==> config.mk <==
export PLATFORM = asap7
export DESIGN_NAME = logic_unit_arbiter
export DESIGN_NICKNAME = d
export VERILOG_FILES = /design/src/rtl/logic_unit_arbiter.sv
export SDC_FILE = /design/constraint.sdc
export NUM_CORES = 1
export LEC_CHECK = 0
export BUFFER_PORTS_ARGS = -buffer_cell BUFx2_ASAP7_75t_R
export CORE_MARGIN = 3
export CORE_UTILIZATION = 56
export CORNER = TC
export DETAILED_ROUTE_END_ITERATION = 16
export MAX_ROUTING_LAYER = M5
export PLACE_DENSITY_LB_ADDON = 0.15
export SLEW_MARGIN = 10
export SYNTH_ARGS = -nofsm -noshare
export SYNTH_HDL_FRONTEND = slang
export SYNTH_SLANG_ARGS = --single-unit
==> constraint.sdc <==
# times in ps, capacitances in fF
create_clock -name clk -period 350 [get_ports clk]
set_input_delay 17.5 -clock clk [delete_from_list [all_inputs] [get_ports clk]]
set_output_delay 17.5 -clock clk [all_outputs]
set_load 1 [all_outputs]
==> src/rtl/logic_unit_arbiter.sv <==
// Round-robin arbiter sharing one registered bitwise logic unit between NREQ requesters.
// Optional LOGIC_ARB_ERR_EN adds a res_err flag that marks the reserved opcode 7.
module logic_unit_arbiter #(
  parameter int unsigned NREQ = 4,
  parameter int unsigned W    = 8,
  localparam int unsigned IDW = $clog2(NREQ)
) (
  input  logic              clk,
  input  logic              rst_n,
  input  logic [NREQ-1:0]   req,
  input  logic [3*NREQ-1:0] op_flat,
  input  logic [W*NREQ-1:0] a_flat,
  input  logic [W*NREQ-1:0] b_flat,
  output logic [NREQ-1:0]   gnt,
  output logic              res_valid,
  output logic [IDW-1:0]    res_id,
  output logic [W-1:0]      res_data,
  output logic              busy
`ifdef LOGIC_ARB_ERR_EN
  ,
  output logic              res_err
`endif
);

  localparam logic [1:0] IDLE = 2'd0;
  localparam logic [1:0] EXEC = 2'd1;
  localparam logic [1:0] RESP = 2'd2;

  logic [1:0]      state_q, state_d;
  logic [IDW-1:0]  ptr_q, ptr_d;
  logic [IDW-1:0]  id_q, id_d;
  logic [2:0]      op_q, op_d;
  logic [W-1:0]    a_q, a_d;
  logic [W-1:0]    b_q, b_d;
  logic [NREQ-1:0] gnt_q, gnt_d;
  logic            res_valid_q, res_valid_d;
  logic [IDW-1:0]  res_id_q, res_id_d;
  logic [W-1:0]    res_data_q, res_data_d;

  logic [2:0]      op_arr [NREQ];
  logic [W-1:0]    a_arr  [NREQ];
  logic [W-1:0]    b_arr  [NREQ];

  logic [IDW:0]    search_idx;
  logic [IDW-1:0]  win_id;
  logic            win_found;
  logic [W-1:0]    alu_res;

  always_comb begin
    for (int i = 0; i < NREQ; i++) begin
      op_arr[i] = op_flat[3*i +: 3];
      a_arr[i]  = a_flat[W*i +: W];
      b_arr[i]  = b_flat[W*i +: W];
    end
  end

  // First set request at or above ptr, wrapping modulo NREQ.
  always_comb begin
    search_idx = '0;
    win_id     = '0;
    win_found  = 1'b0;
    for (int k = 0; k < NREQ; k++) begin
      search_idx = {1'b0, ptr_q} + (IDW+1)'(k);
      if (search_idx >= (IDW+1)'(NREQ)) begin
        search_idx = search_idx - (IDW+1)'(NREQ);
      end
      if (!win_found && req[search_idx[IDW-1:0]]) begin
        win_found = 1'b1;
        win_id    = search_idx[IDW-1:0];
      end
    end
  end

  always_comb begin
    case (op_q)
      3'd0:    alu_res = a_q & b_q;
      3'd1:    alu_res = a_q | b_q;
      3'd2:    alu_res = ~a_q;
      3'd3:    alu_res = ~(a_q & b_q);
      3'd4:    alu_res = ~(a_q | b_q);
      3'd5:    alu_res = a_q ^ b_q;
      3'd6:    alu_res = ~(a_q ^ b_q);
      default: alu_res = '0;
    endcase
  end

  always_comb begin
    state_d     = state_q;
    ptr_d       = ptr_q;
    id_d        = id_q;
    op_d        = op_q;
    a_d         = a_q;
    b_d         = b_q;
    gnt_d       = '0;
    res_valid_d = 1'b0;
    res_id_d    = res_id_q;
    res_data_d  = res_data_q;
    case (state_q)
      IDLE: begin
        if (win_found) begin
          id_d    = win_id;
          op_d    = op_arr[win_id];
          a_d     = a_arr[win_id];
          b_d     = b_arr[win_id];
          gnt_d   = {{(NREQ-1){1'b0}}, 1'b1} << win_id;
          state_d = EXEC;
        end
      end
      EXEC: begin
        res_data_d  = alu_res;
        res_id_d    = id_q;
        res_valid_d = 1'b1;
        state_d     = RESP;
      end
      RESP: begin
        // The serviced requester drops to lowest priority.
        if (id_q == IDW'(NREQ - 1)) begin
          ptr_d = '0;
        end else begin
          ptr_d = id_q + IDW'(1);
        end
        state_d = IDLE;
      end
      default: state_d = IDLE;
    endcase
  end

  always_ff @(posedge clk or negedge rst_n) begin
    if (!rst_n) begin
      state_q     <= IDLE;
      ptr_q       <= '0;
      id_q        <= '0;
      op_q        <= '0;
      a_q         <= '0;
      b_q         <= '0;
      gnt_q       <= '0;
      res_valid_q <= 1'b0;
      res_id_q    <= '0;
      res_data_q  <= '0;
    end else begin
      state_q     <= state_d;
      ptr_q       <= ptr_d;
      id_q        <= id_d;
      op_q        <= op_d;
      a_q         <= a_d;
      b_q         <= b_d;
      gnt_q       <= gnt_d;
      res_valid_q <= res_valid_d;
      res_id_q    <= res_id_d;
      res_data_q  <= res_data_d;
    end
  end

`ifdef LOGIC_ARB_ERR_EN
  logic res_err_q;

  always_ff @(posedge clk or negedge rst_n) begin
    if (!rst_n) begin
      res_err_q <= 1'b0;
    end else if (state_q == EXEC) begin
      res_err_q <= (op_q == 3'd7);
    end
  end

  assign res_err = res_err_q;
`endif

  assign gnt       = gnt_q;
  assign res_valid = res_valid_q;
  assign res_id    = res_id_q;
  assign res_data  = res_data_q;
  assign busy      = (state_q != IDLE);

endmodule

Word level (Yosys, flattened, before mapping)
Index checks and enable logic that the tools add are counted.
- add/sub/neg operators: 8
- order comparisons: 9
- equal/unequal tests: 10
- shift-type cells: 1
- multiplexer cells: 36
- bitwise gates (word level): 8
- reductions and logical operators: 10
- operators with widths (cell ; count):
    one-hot mux 8 bit (7 select lines) ; 1
    binary-select mux 8 bit (select 2 bit) ; 2
    2-to-1 mux 8 bit ; 4
    NOT 8 bit ; 4
    2-to-1 mux 2 bit ; 10
    >= comparator 3 bit, second input constant ; 4
    < comparator 2 x 3 -> 1 bit, second input constant ; 4
    == test 3 bit, second input constant ; 3
    2-to-1 mux 1 bit ; 9
    bitwise AND 8 bit ; 1
    binary-select mux 1 bit (select 2 bit) ; 4
    2-to-1 mux 4 bit ; 2
    bitwise OR 8 bit ; 1
    subtractor 2 x 1 -> 2 bit, second input constant ; 4
    bitwise XOR 8 bit ; 1
    adder 2 x 2 -> 3 bit, second input constant ; 2
    binary-select mux 3 bit (select 2 bit) ; 1
    == test 3 x 2 -> 1 bit, second input constant ; 2
    2-to-1 mux 3 bit ; 2
    == test 2 bit, second input constant ; 2
    one-hot mux 2 bit (2 select lines) ; 1
    left shift 1 x 2 -> 4 bit, first input constant ; 1
    adder 2 x 1 -> 3 bit, second input constant ; 1
    == test 3 x 1 -> 1 bit, second input constant ; 1
    other kinds (11) ; 15
- register bits: 40
- input port bits: 82
- logic and storage cells: 92

Logic depth before layout (Yosys ltp)
Gate-level depths: netlist of run 1.
- word-level depth: 18
- depth in mapped cells: 8
- gate-level depth less buffers: 5

Worst setup path after synthesis of run 1
OpenSTA, ideal clock, no wires.
- kind: register -> register
- start: register ptr_q[1]
- end: register a_q[7]
- setup time: 18.5 ps
- data arrival time: 262.8 ps
- required time: 331.5 ps
- slack: 68.7 ps
- stages on the path, launching flop included: 9
- buffers on the path: 3
- clock period less this slack: 281.3 ps
- cells stage by stage: DFFASRHQNx1 BUFx6f AND2x4 AO21x2 BUFx6f AOI221x1 BUFx6f AND4x1 OR4x2
- cells in the longest elaborated chain, start to end: 18
- elaborated cells between the ends (all ways): 42
- classes of those cells: add/sub: 7; order compare: 4; mux: 23; bitwise: 1; reduce/logical: 7
- RTL lines (element ; line ; source):
    from (decl) ; 30 ; logic [IDW-1:0] ptr_q, ptr_d;
    from (signal assigned) ; 142 ; ptr_q <= ptr_d;
    branches (longest 18 deep; another with adder 2 x 1 -> 3 bit) ; -- ;
    to (signal assigned) ; 134 ; a_q <= '0;
    to (signal assigned) ; 145 ; a_q <= a_d;
    to (decl) ; 33 ; logic [W-1:0] a_q, a_d;
Several ways; the timed one is not identified. The select of a mux whose other input is x is not followed.
A chain may end at the register's enable or synchronous reset.

Final worst setup path of run 1
Ends and elaborated chain as after synthesis.

==> results of run 1 <==
-- report_power, final --
part | switching, mW | leakage, nW | internal [mW] | total [mW]
logic | 0.335 | 36.1 | 0.318 | 0.654
clock network | 0.0510 | 0.674 | 0.0193 | 0.0703
registers | 0.0945 | 6.92 | 0.228 | 0.323
total | 0.481 | 43.7 | 0.566 | 1.05
-- registers in the layout (all words and copies together), names as in the netlist --
name and count:
res_valid 1, a_q 8, id_q 2, res_id 2
state_q 2, b_q 8, ptr_q 2, res_data 8
gnt 4, op_q 3
-- routing by layer --
metal,global-route usage (%),wire [um],vias to the layer above
M1,-,-,1750
M2,12.7,458,2439
M3,12.1,624,303
M4,3.22,170,79
M5,4.12,145,0
M6,-,0,0
M7,-,0,-
-- per-stage QoR --
stage          area, um^2  hold WS (ps)  worst slack, ps  std cells  power [mW]
2_1_floorplan        56.0         -3.66             68.7        450       0.903
3_3_place_gp         62.8          55.8             49.7        585       0.969
3_5_place_dp         62.8          55.2             43.1        585       0.979
4_1_cts              63.6          2.44             34.8        594        1.05
5_1_grt              63.6         0.591             23.0        595        1.09
6_report             63.6         -1.42             30.7        595        1.05
-- final cells by class --
class / instances / area, um^2 / share of cell area [%]
Clock inverter: 3 / 0.277 / 0.435
Sequential cell: 40 / 15.2 / 23.8
Inverter: 25 / 1.11 / 1.74
Clock buffer: 5 / 0.365 / 0.573
Tap cell: 70 / 2.04 / 3.21
Tie cell: 40 / 1.75 / 2.75
Timing Repair Buffer: 116 / 9.00 / 14.1
Multi-Input combinational cell: 296 / 33.9 / 53.3
-- timing repair --
action,CTS,global route
resized for setup,0,0
hold endpoints to repair,40,1
hold buffers,1,1
-- worst paths after layout --
path / start / endpoint / slack [ps] / depth (start not counted)
hold reg to reg: res_data[5]$_DFFE_PN0P_ / res_data[5]$_DFFE_PN0P_ / 55 / 1
setup / recovery: ptr_q[1]$_DFFE_PN0P_ / a_q[7]$_DFFE_PN0P_ / 31 / 7
hold / removal: rst_n / res_id[1]$_DFFE_PN0P_ / -1 / 2
setup reg to reg: ptr_q[1]$_DFFE_PN0P_ / a_q[7]$_DFFE_PN0P_ / 31 / 7
max in group asynchronous: rst_n / a_q[7]$_DFFE_PN0P_ / 302 / 2
min in group clk: b_flat[21] / b_q[5]$_DFFE_PN0P_ / 4 / 3
-- Yosys cell counts --
master and n:
DFFASRHQNx1 40, BUFx2 39, AND2x2 38, AND4x1 38, OA211x2 35, NOR2x1 28
INVx1 24, OAI21x1 21, AOI221x1 20, AO222x2 19, NAND2x1 18, OR4x2 17
AO21x1 13, AOI21x1 8, OR3x1 8, AND3x1 7, AOI211x1 7, OA21x2 7
BUFx6f 6, BUFx3 4, OR4x1 4, AO21x2 2, XOR2x2 2, AND2x4 1
AO221x1 1, INVx2 1, NAND2x2 1, OR2x2 1, TIEHIx1 1
-- logic make-up after synthesis --
| kind of cell | count (synthesis) | synth area share, % |
|---|---|---|
| compound gates | 133 | 33.7 |
| xor+xnor | 2 | 0.591 |
| buf+inv | 74 | 9.53 |
| flops | 40 | 27.9 |
| other cells | 1 | 0.0805 |
| simple gates | 161 | 28.2 |
==> flow_summary.ini, run 1 <==
[worst_setup_path]
crit_arrival_ps = 370
end_kind = flip-flop
crit_fanout = 14
critical_path_class = flip-flop to flip-flop
cp_top_family = buffers and inverters
crit_top_cell = BUFx3
required_ps = 401
crit_chain = INVx2 > AO21x2 > BUFx3 > AOI221x1 > BUFx3 > AND4x1 > OR4x2
cpPeakStageDelay_ps = 79
crit_slowest_cell = DFFASRHQNx1
startpoint_type = flip-flop
crit_buf_inv = 3

[cts]
cts_setup_buffers = 0
worstSkewPairLatency_ps = 57
clockRootBuffer = BUFx2
clock-sinks = 40
tritoncts = done
cts.reportedPaths.clkPinSlew_ps = 44
cts_made_buffers = 5
htreeDepth = 2
cts_buffer_depth = 2

[finish]
n_fill_cell = 524
fin_nets = 606
final_cell_mix = BUFx2, DFFASRHQNx1, TIEHIx1, AND2x2, AND4x1
antenna_cells = 0
area_delta_synth_final_pct = 17.2
final_common_cell = BUFx2
fin_util_pct = 68.9
drive_gt1_share_pct = 47.2

[worst_hold_path]
min_path_type = input pin to async pin

[route]
routedWlPerCell_um = 2.35
route.detailed.drc = 0
ant_nets = 0
drt_iter0_drc = 197
vias = 4571
drt_wl_total_um = 1400
drt_pass1_iterations = 4
via_per_inst = 7.68

[power]
powerDensity_mw_per_mm2 = 16400
vdd_drop_max_mv = 5.58
leakagePower_nw = 43.7

[die]
die_h_um = 15.8
core_area_um2 = 92.4
rows = 35
die_w_um = 15.8
start_util_pct = 58.8
io_pins = 98
die_area_um2 = 251

[synth]
seq_area_frac_synth_pct = 27.9
netlist_area_um2 = 54.3
yosysTopAreaCell = DFFASRHQNx1
synthCells = 411
ys_ff_latch = 40
avgSynthCellArea_um2 = 0.132
synth_cell_types = 29
yosys_warnings = 1
synth.top_cells.by_area = DFFASRHQNx1, AOI221x1, OA211x2
synth_top_area_share_pct = 27.9

[sta]
min_period_ps = 319
tns_ps = 0
slew_viol_final = 0
tightest_slew_ps = 189
slew_headroom_pct = 40.9
worst_hold_slack_ps = -1.42
fmax_ghz = 3.13
timing.final.crit_share_pct = 91.2
finClkSkew_ps = 7.21
setup_violations = 0
rsz0062_at_grt = false
hold_violations = 4

[grt]
grt_max_degree = 53
grt_overflow_total = 0
grt_pass1_wl_um = 2130
track_usage_pct = 8.47
grt_pass1_vias = 4141

[job]
maxCapViolCount = 0

[outcome]
violations = hold timing
status = finished, violations left

[place]
finalWeightedCongestion = 0.619
dp_hpwl_um = 1130
io_buffers = 97
No activity file was read; power rests on OpenSTA's default activity.
==> run 2: changes to the inputs <==
- CORE_UTILIZATION: 56 -> 50
- clock period: 350 -> 280 ps (I/O delays scaled with it)
==> flow_summary.ini, run 2 (synthesis results as in run 1) <==
[worst_setup_path]
rr_worst_depth = 6
cp_top_family = compound AO/OA/AOI/OAI gates
crit_arrival_ps = 344
startpoint_type = flip-flop
crit_slowest_cell = DFFASRHQNx1
crit_buf_inv = 1
crit-reg2reg-launch = ptr_q[1]$_DFFE_PN0P_
cpPeakStageDelay_ps = 79
crit_chain = AND2x4 > AO21x2 > BUFx6f > AO222x2 > OA211x2 > OR4x2
rrSetupSlack_ps = -12
critical_path_class = flip-flop to flip-flop
reg2reg_to = a_q[6]$_DFFE_PN0P_
end_kind = flip-flop
crit_fanout = 10
required_ps = 332

[power]
vdd_drop_max_mv = 7.31
switching_share_pct = 43.7
p_int_uw = 803
seqPwrFrac_pct = 27.9
p_switching_uw = 623
combPwrFrac_pct = 64.3
powerDensity_mw_per_mm2 = 21300
p_clk_share_pct = 7.8
leakagePower_nw = 48.2

[route]
vias = 4636
routedWlPerCell_um = 2.46
dr.max_layer_used = M5
drt_iter0_drc = 119
route.detailed.drc = 0
drt_wl_total_um = 1540
drt_pass1_iterations = 4
wl_m2_um = 525
ant_nets = 0
routed-wl-m4_um = 203
via_per_inst = 7.42
wl_m3_um = 695

[place]
dpl_cell_area_um2 = 64.6
io_buffers = 97
dp_hpwl_um = 1210
dpl_worst_slack_ps = -5.68
place_inst = 605
finalWeightedCongestion = 0.642

[sta]
layout_setup_ws_ps = -12.3
fmax_ghz = 3.42
tightest_slew_ps = 180
min_period_ps = 292
slew_headroom_pct = 43.6
worst_hold_slack_ps = 0.873
finClkSkew_ps = 7.05
setup_violations = 18
rsz0062_at_grt = true
hold_violations = 0
slew_viol_final = 0
timing.final.crit_share_pct = 104

[grt]
track_usage_pct = 8.68
grt_overflow_total = 0
grt_pass1_wl_um = 2320
grt_pass1_vias = 4241
grt_max_degree = 42

[finish]
final_cell_area_um2 = 67.0
final_cell_mix = BUFx2, DFFASRHQNx1, TIEHIx1, AND2x2, AND4x1
stdcell_count = 625
antenna_cells = 0
area_delta_synth_final_pct = 23.3
drive_gt1_share_pct = 49.9
fin_nets = 632
n_fill_cell = 577
final_common_cell = BUFx2

[cts]
clockRootBuffer = BUFx2
clock-sinks = 40
worstSkewPairLatency_ps = 57
tritoncts = done
cts_buffer_depth = 2
cts.reportedPaths.clkPinSlew_ps = 43
cts_made_buffers = 5
htreeDepth = 2

[die]
core_area_um2 = 104
die_area_um2 = 270
die_h_um = 16.4
rows = 37
start_util_pct = 52.4
die_w_um = 16.4
io_pins = 98

[outcome]
violations = setup timing
status = finished, violations left

[worst_hold_path]
min_path_type = input pin to async pin

[job]
maxCapViolCount = 0
-- run 2: cell types whose count changed in the layout (fill, tap and decap cells not counted), moves of 2 or more --
cell    change
BUFx6f      +9
BUFx2       +2
BUFx10      +2
BUFx3      +13
-- run 2: cell type report --
cell class | count | area (um^2) | share of cell area (%)
clock inverters | 1 | 0.102 | 0.152
clock buffers | 7 | 0.773 | 1.15
flip-flops and latches | 40 | 15.2 | 22.6
well taps | 74 | 2.16 | 3.22
inverters | 25 | 1.11 | 1.65
tie cells | 40 | 1.75 | 2.61
multi-input cells | 296 | 33.9 | 50.7
repair buffers | 142 | 12.0 | 17.9
-- run 2: per-layer routing --
layer	global-route usage, %	vias to the layer above
M1	-	1802
M5	2.92	0
M2	14.4	2442
M3	12.4	331
M4	2.89	61
M6	-	0
M7	-	-
-- run 2: worst max path at each step --
| stage | start | endpoint | slack [ps] | cells past startpoint |
|---|---|---|---|---|
| detailed placement | ptr_q[1]$_DFFE_PN0P_ | b_q[1]$_DFFE_PN0P_ | -6 | 7 |
| CTS | ptr_q[1]$_DFFE_PN0P_ | b_q[2]$_DFFE_PN0P_ | -10 | 7 |
| global placement | ptr_q[1]$_DFFE_PN0P_ | b_q[1]$_DFFE_PN0P_ | -3 | 7 |
| finish | ptr_q[1]$_DFFE_PN0P_ | a_q[6]$_DFFE_PN0P_ | -12 | 6 |
| global route | ptr_q[1]$_DFFE_PN0P_ | b_q[2]$_DFFE_PN0P_ | -16 | 7 |
| floorplan | ptr_q[1]$_DFFE_PN0P_ | b_q[0]$_DFFE_PN0P_ | -0.1 | 8 |
-- run 2: what timing repair did --
| action | in CTS | in global routing |
|---|---|---|
| hold buffers | 3 | 1 |
| endpoints found under the hold margin | 42 | 1 |
| setup buffers | 5 | 1 |
| setup endpoints to repair | 19 | 20 |
| gates cloned | 2 | 0 |
| pin swaps | 13 | 5 |
| resized for setup | 13 | 2 |
-- run 2: per-stage QoR --
step           power [mW]  utilization [%]  TNS (ps)
6_report             1.43             64.7      -152
5_1_grt              1.48             64.7      -225
4_1_cts              1.42             64.4      -128
3_5_place_dp         1.29             62.4     -47.6
3_3_place_gp         1.27             62.4     -10.4
2_1_floorplan        1.13                -    -0.932
-- run 2: power by group through the flow --
stage	clock network [mW]	logic, mW	registers (mW)
2_1_floorplan	0	0.761	0.368
3_3_place_gp	0	0.873	0.400
3_5_place_dp	0	0.883	0.403
4_1_cts	0.113	0.915	0.396
5_1_grt	0.118	0.963	0.404
6_report	0.112	0.917	0.397
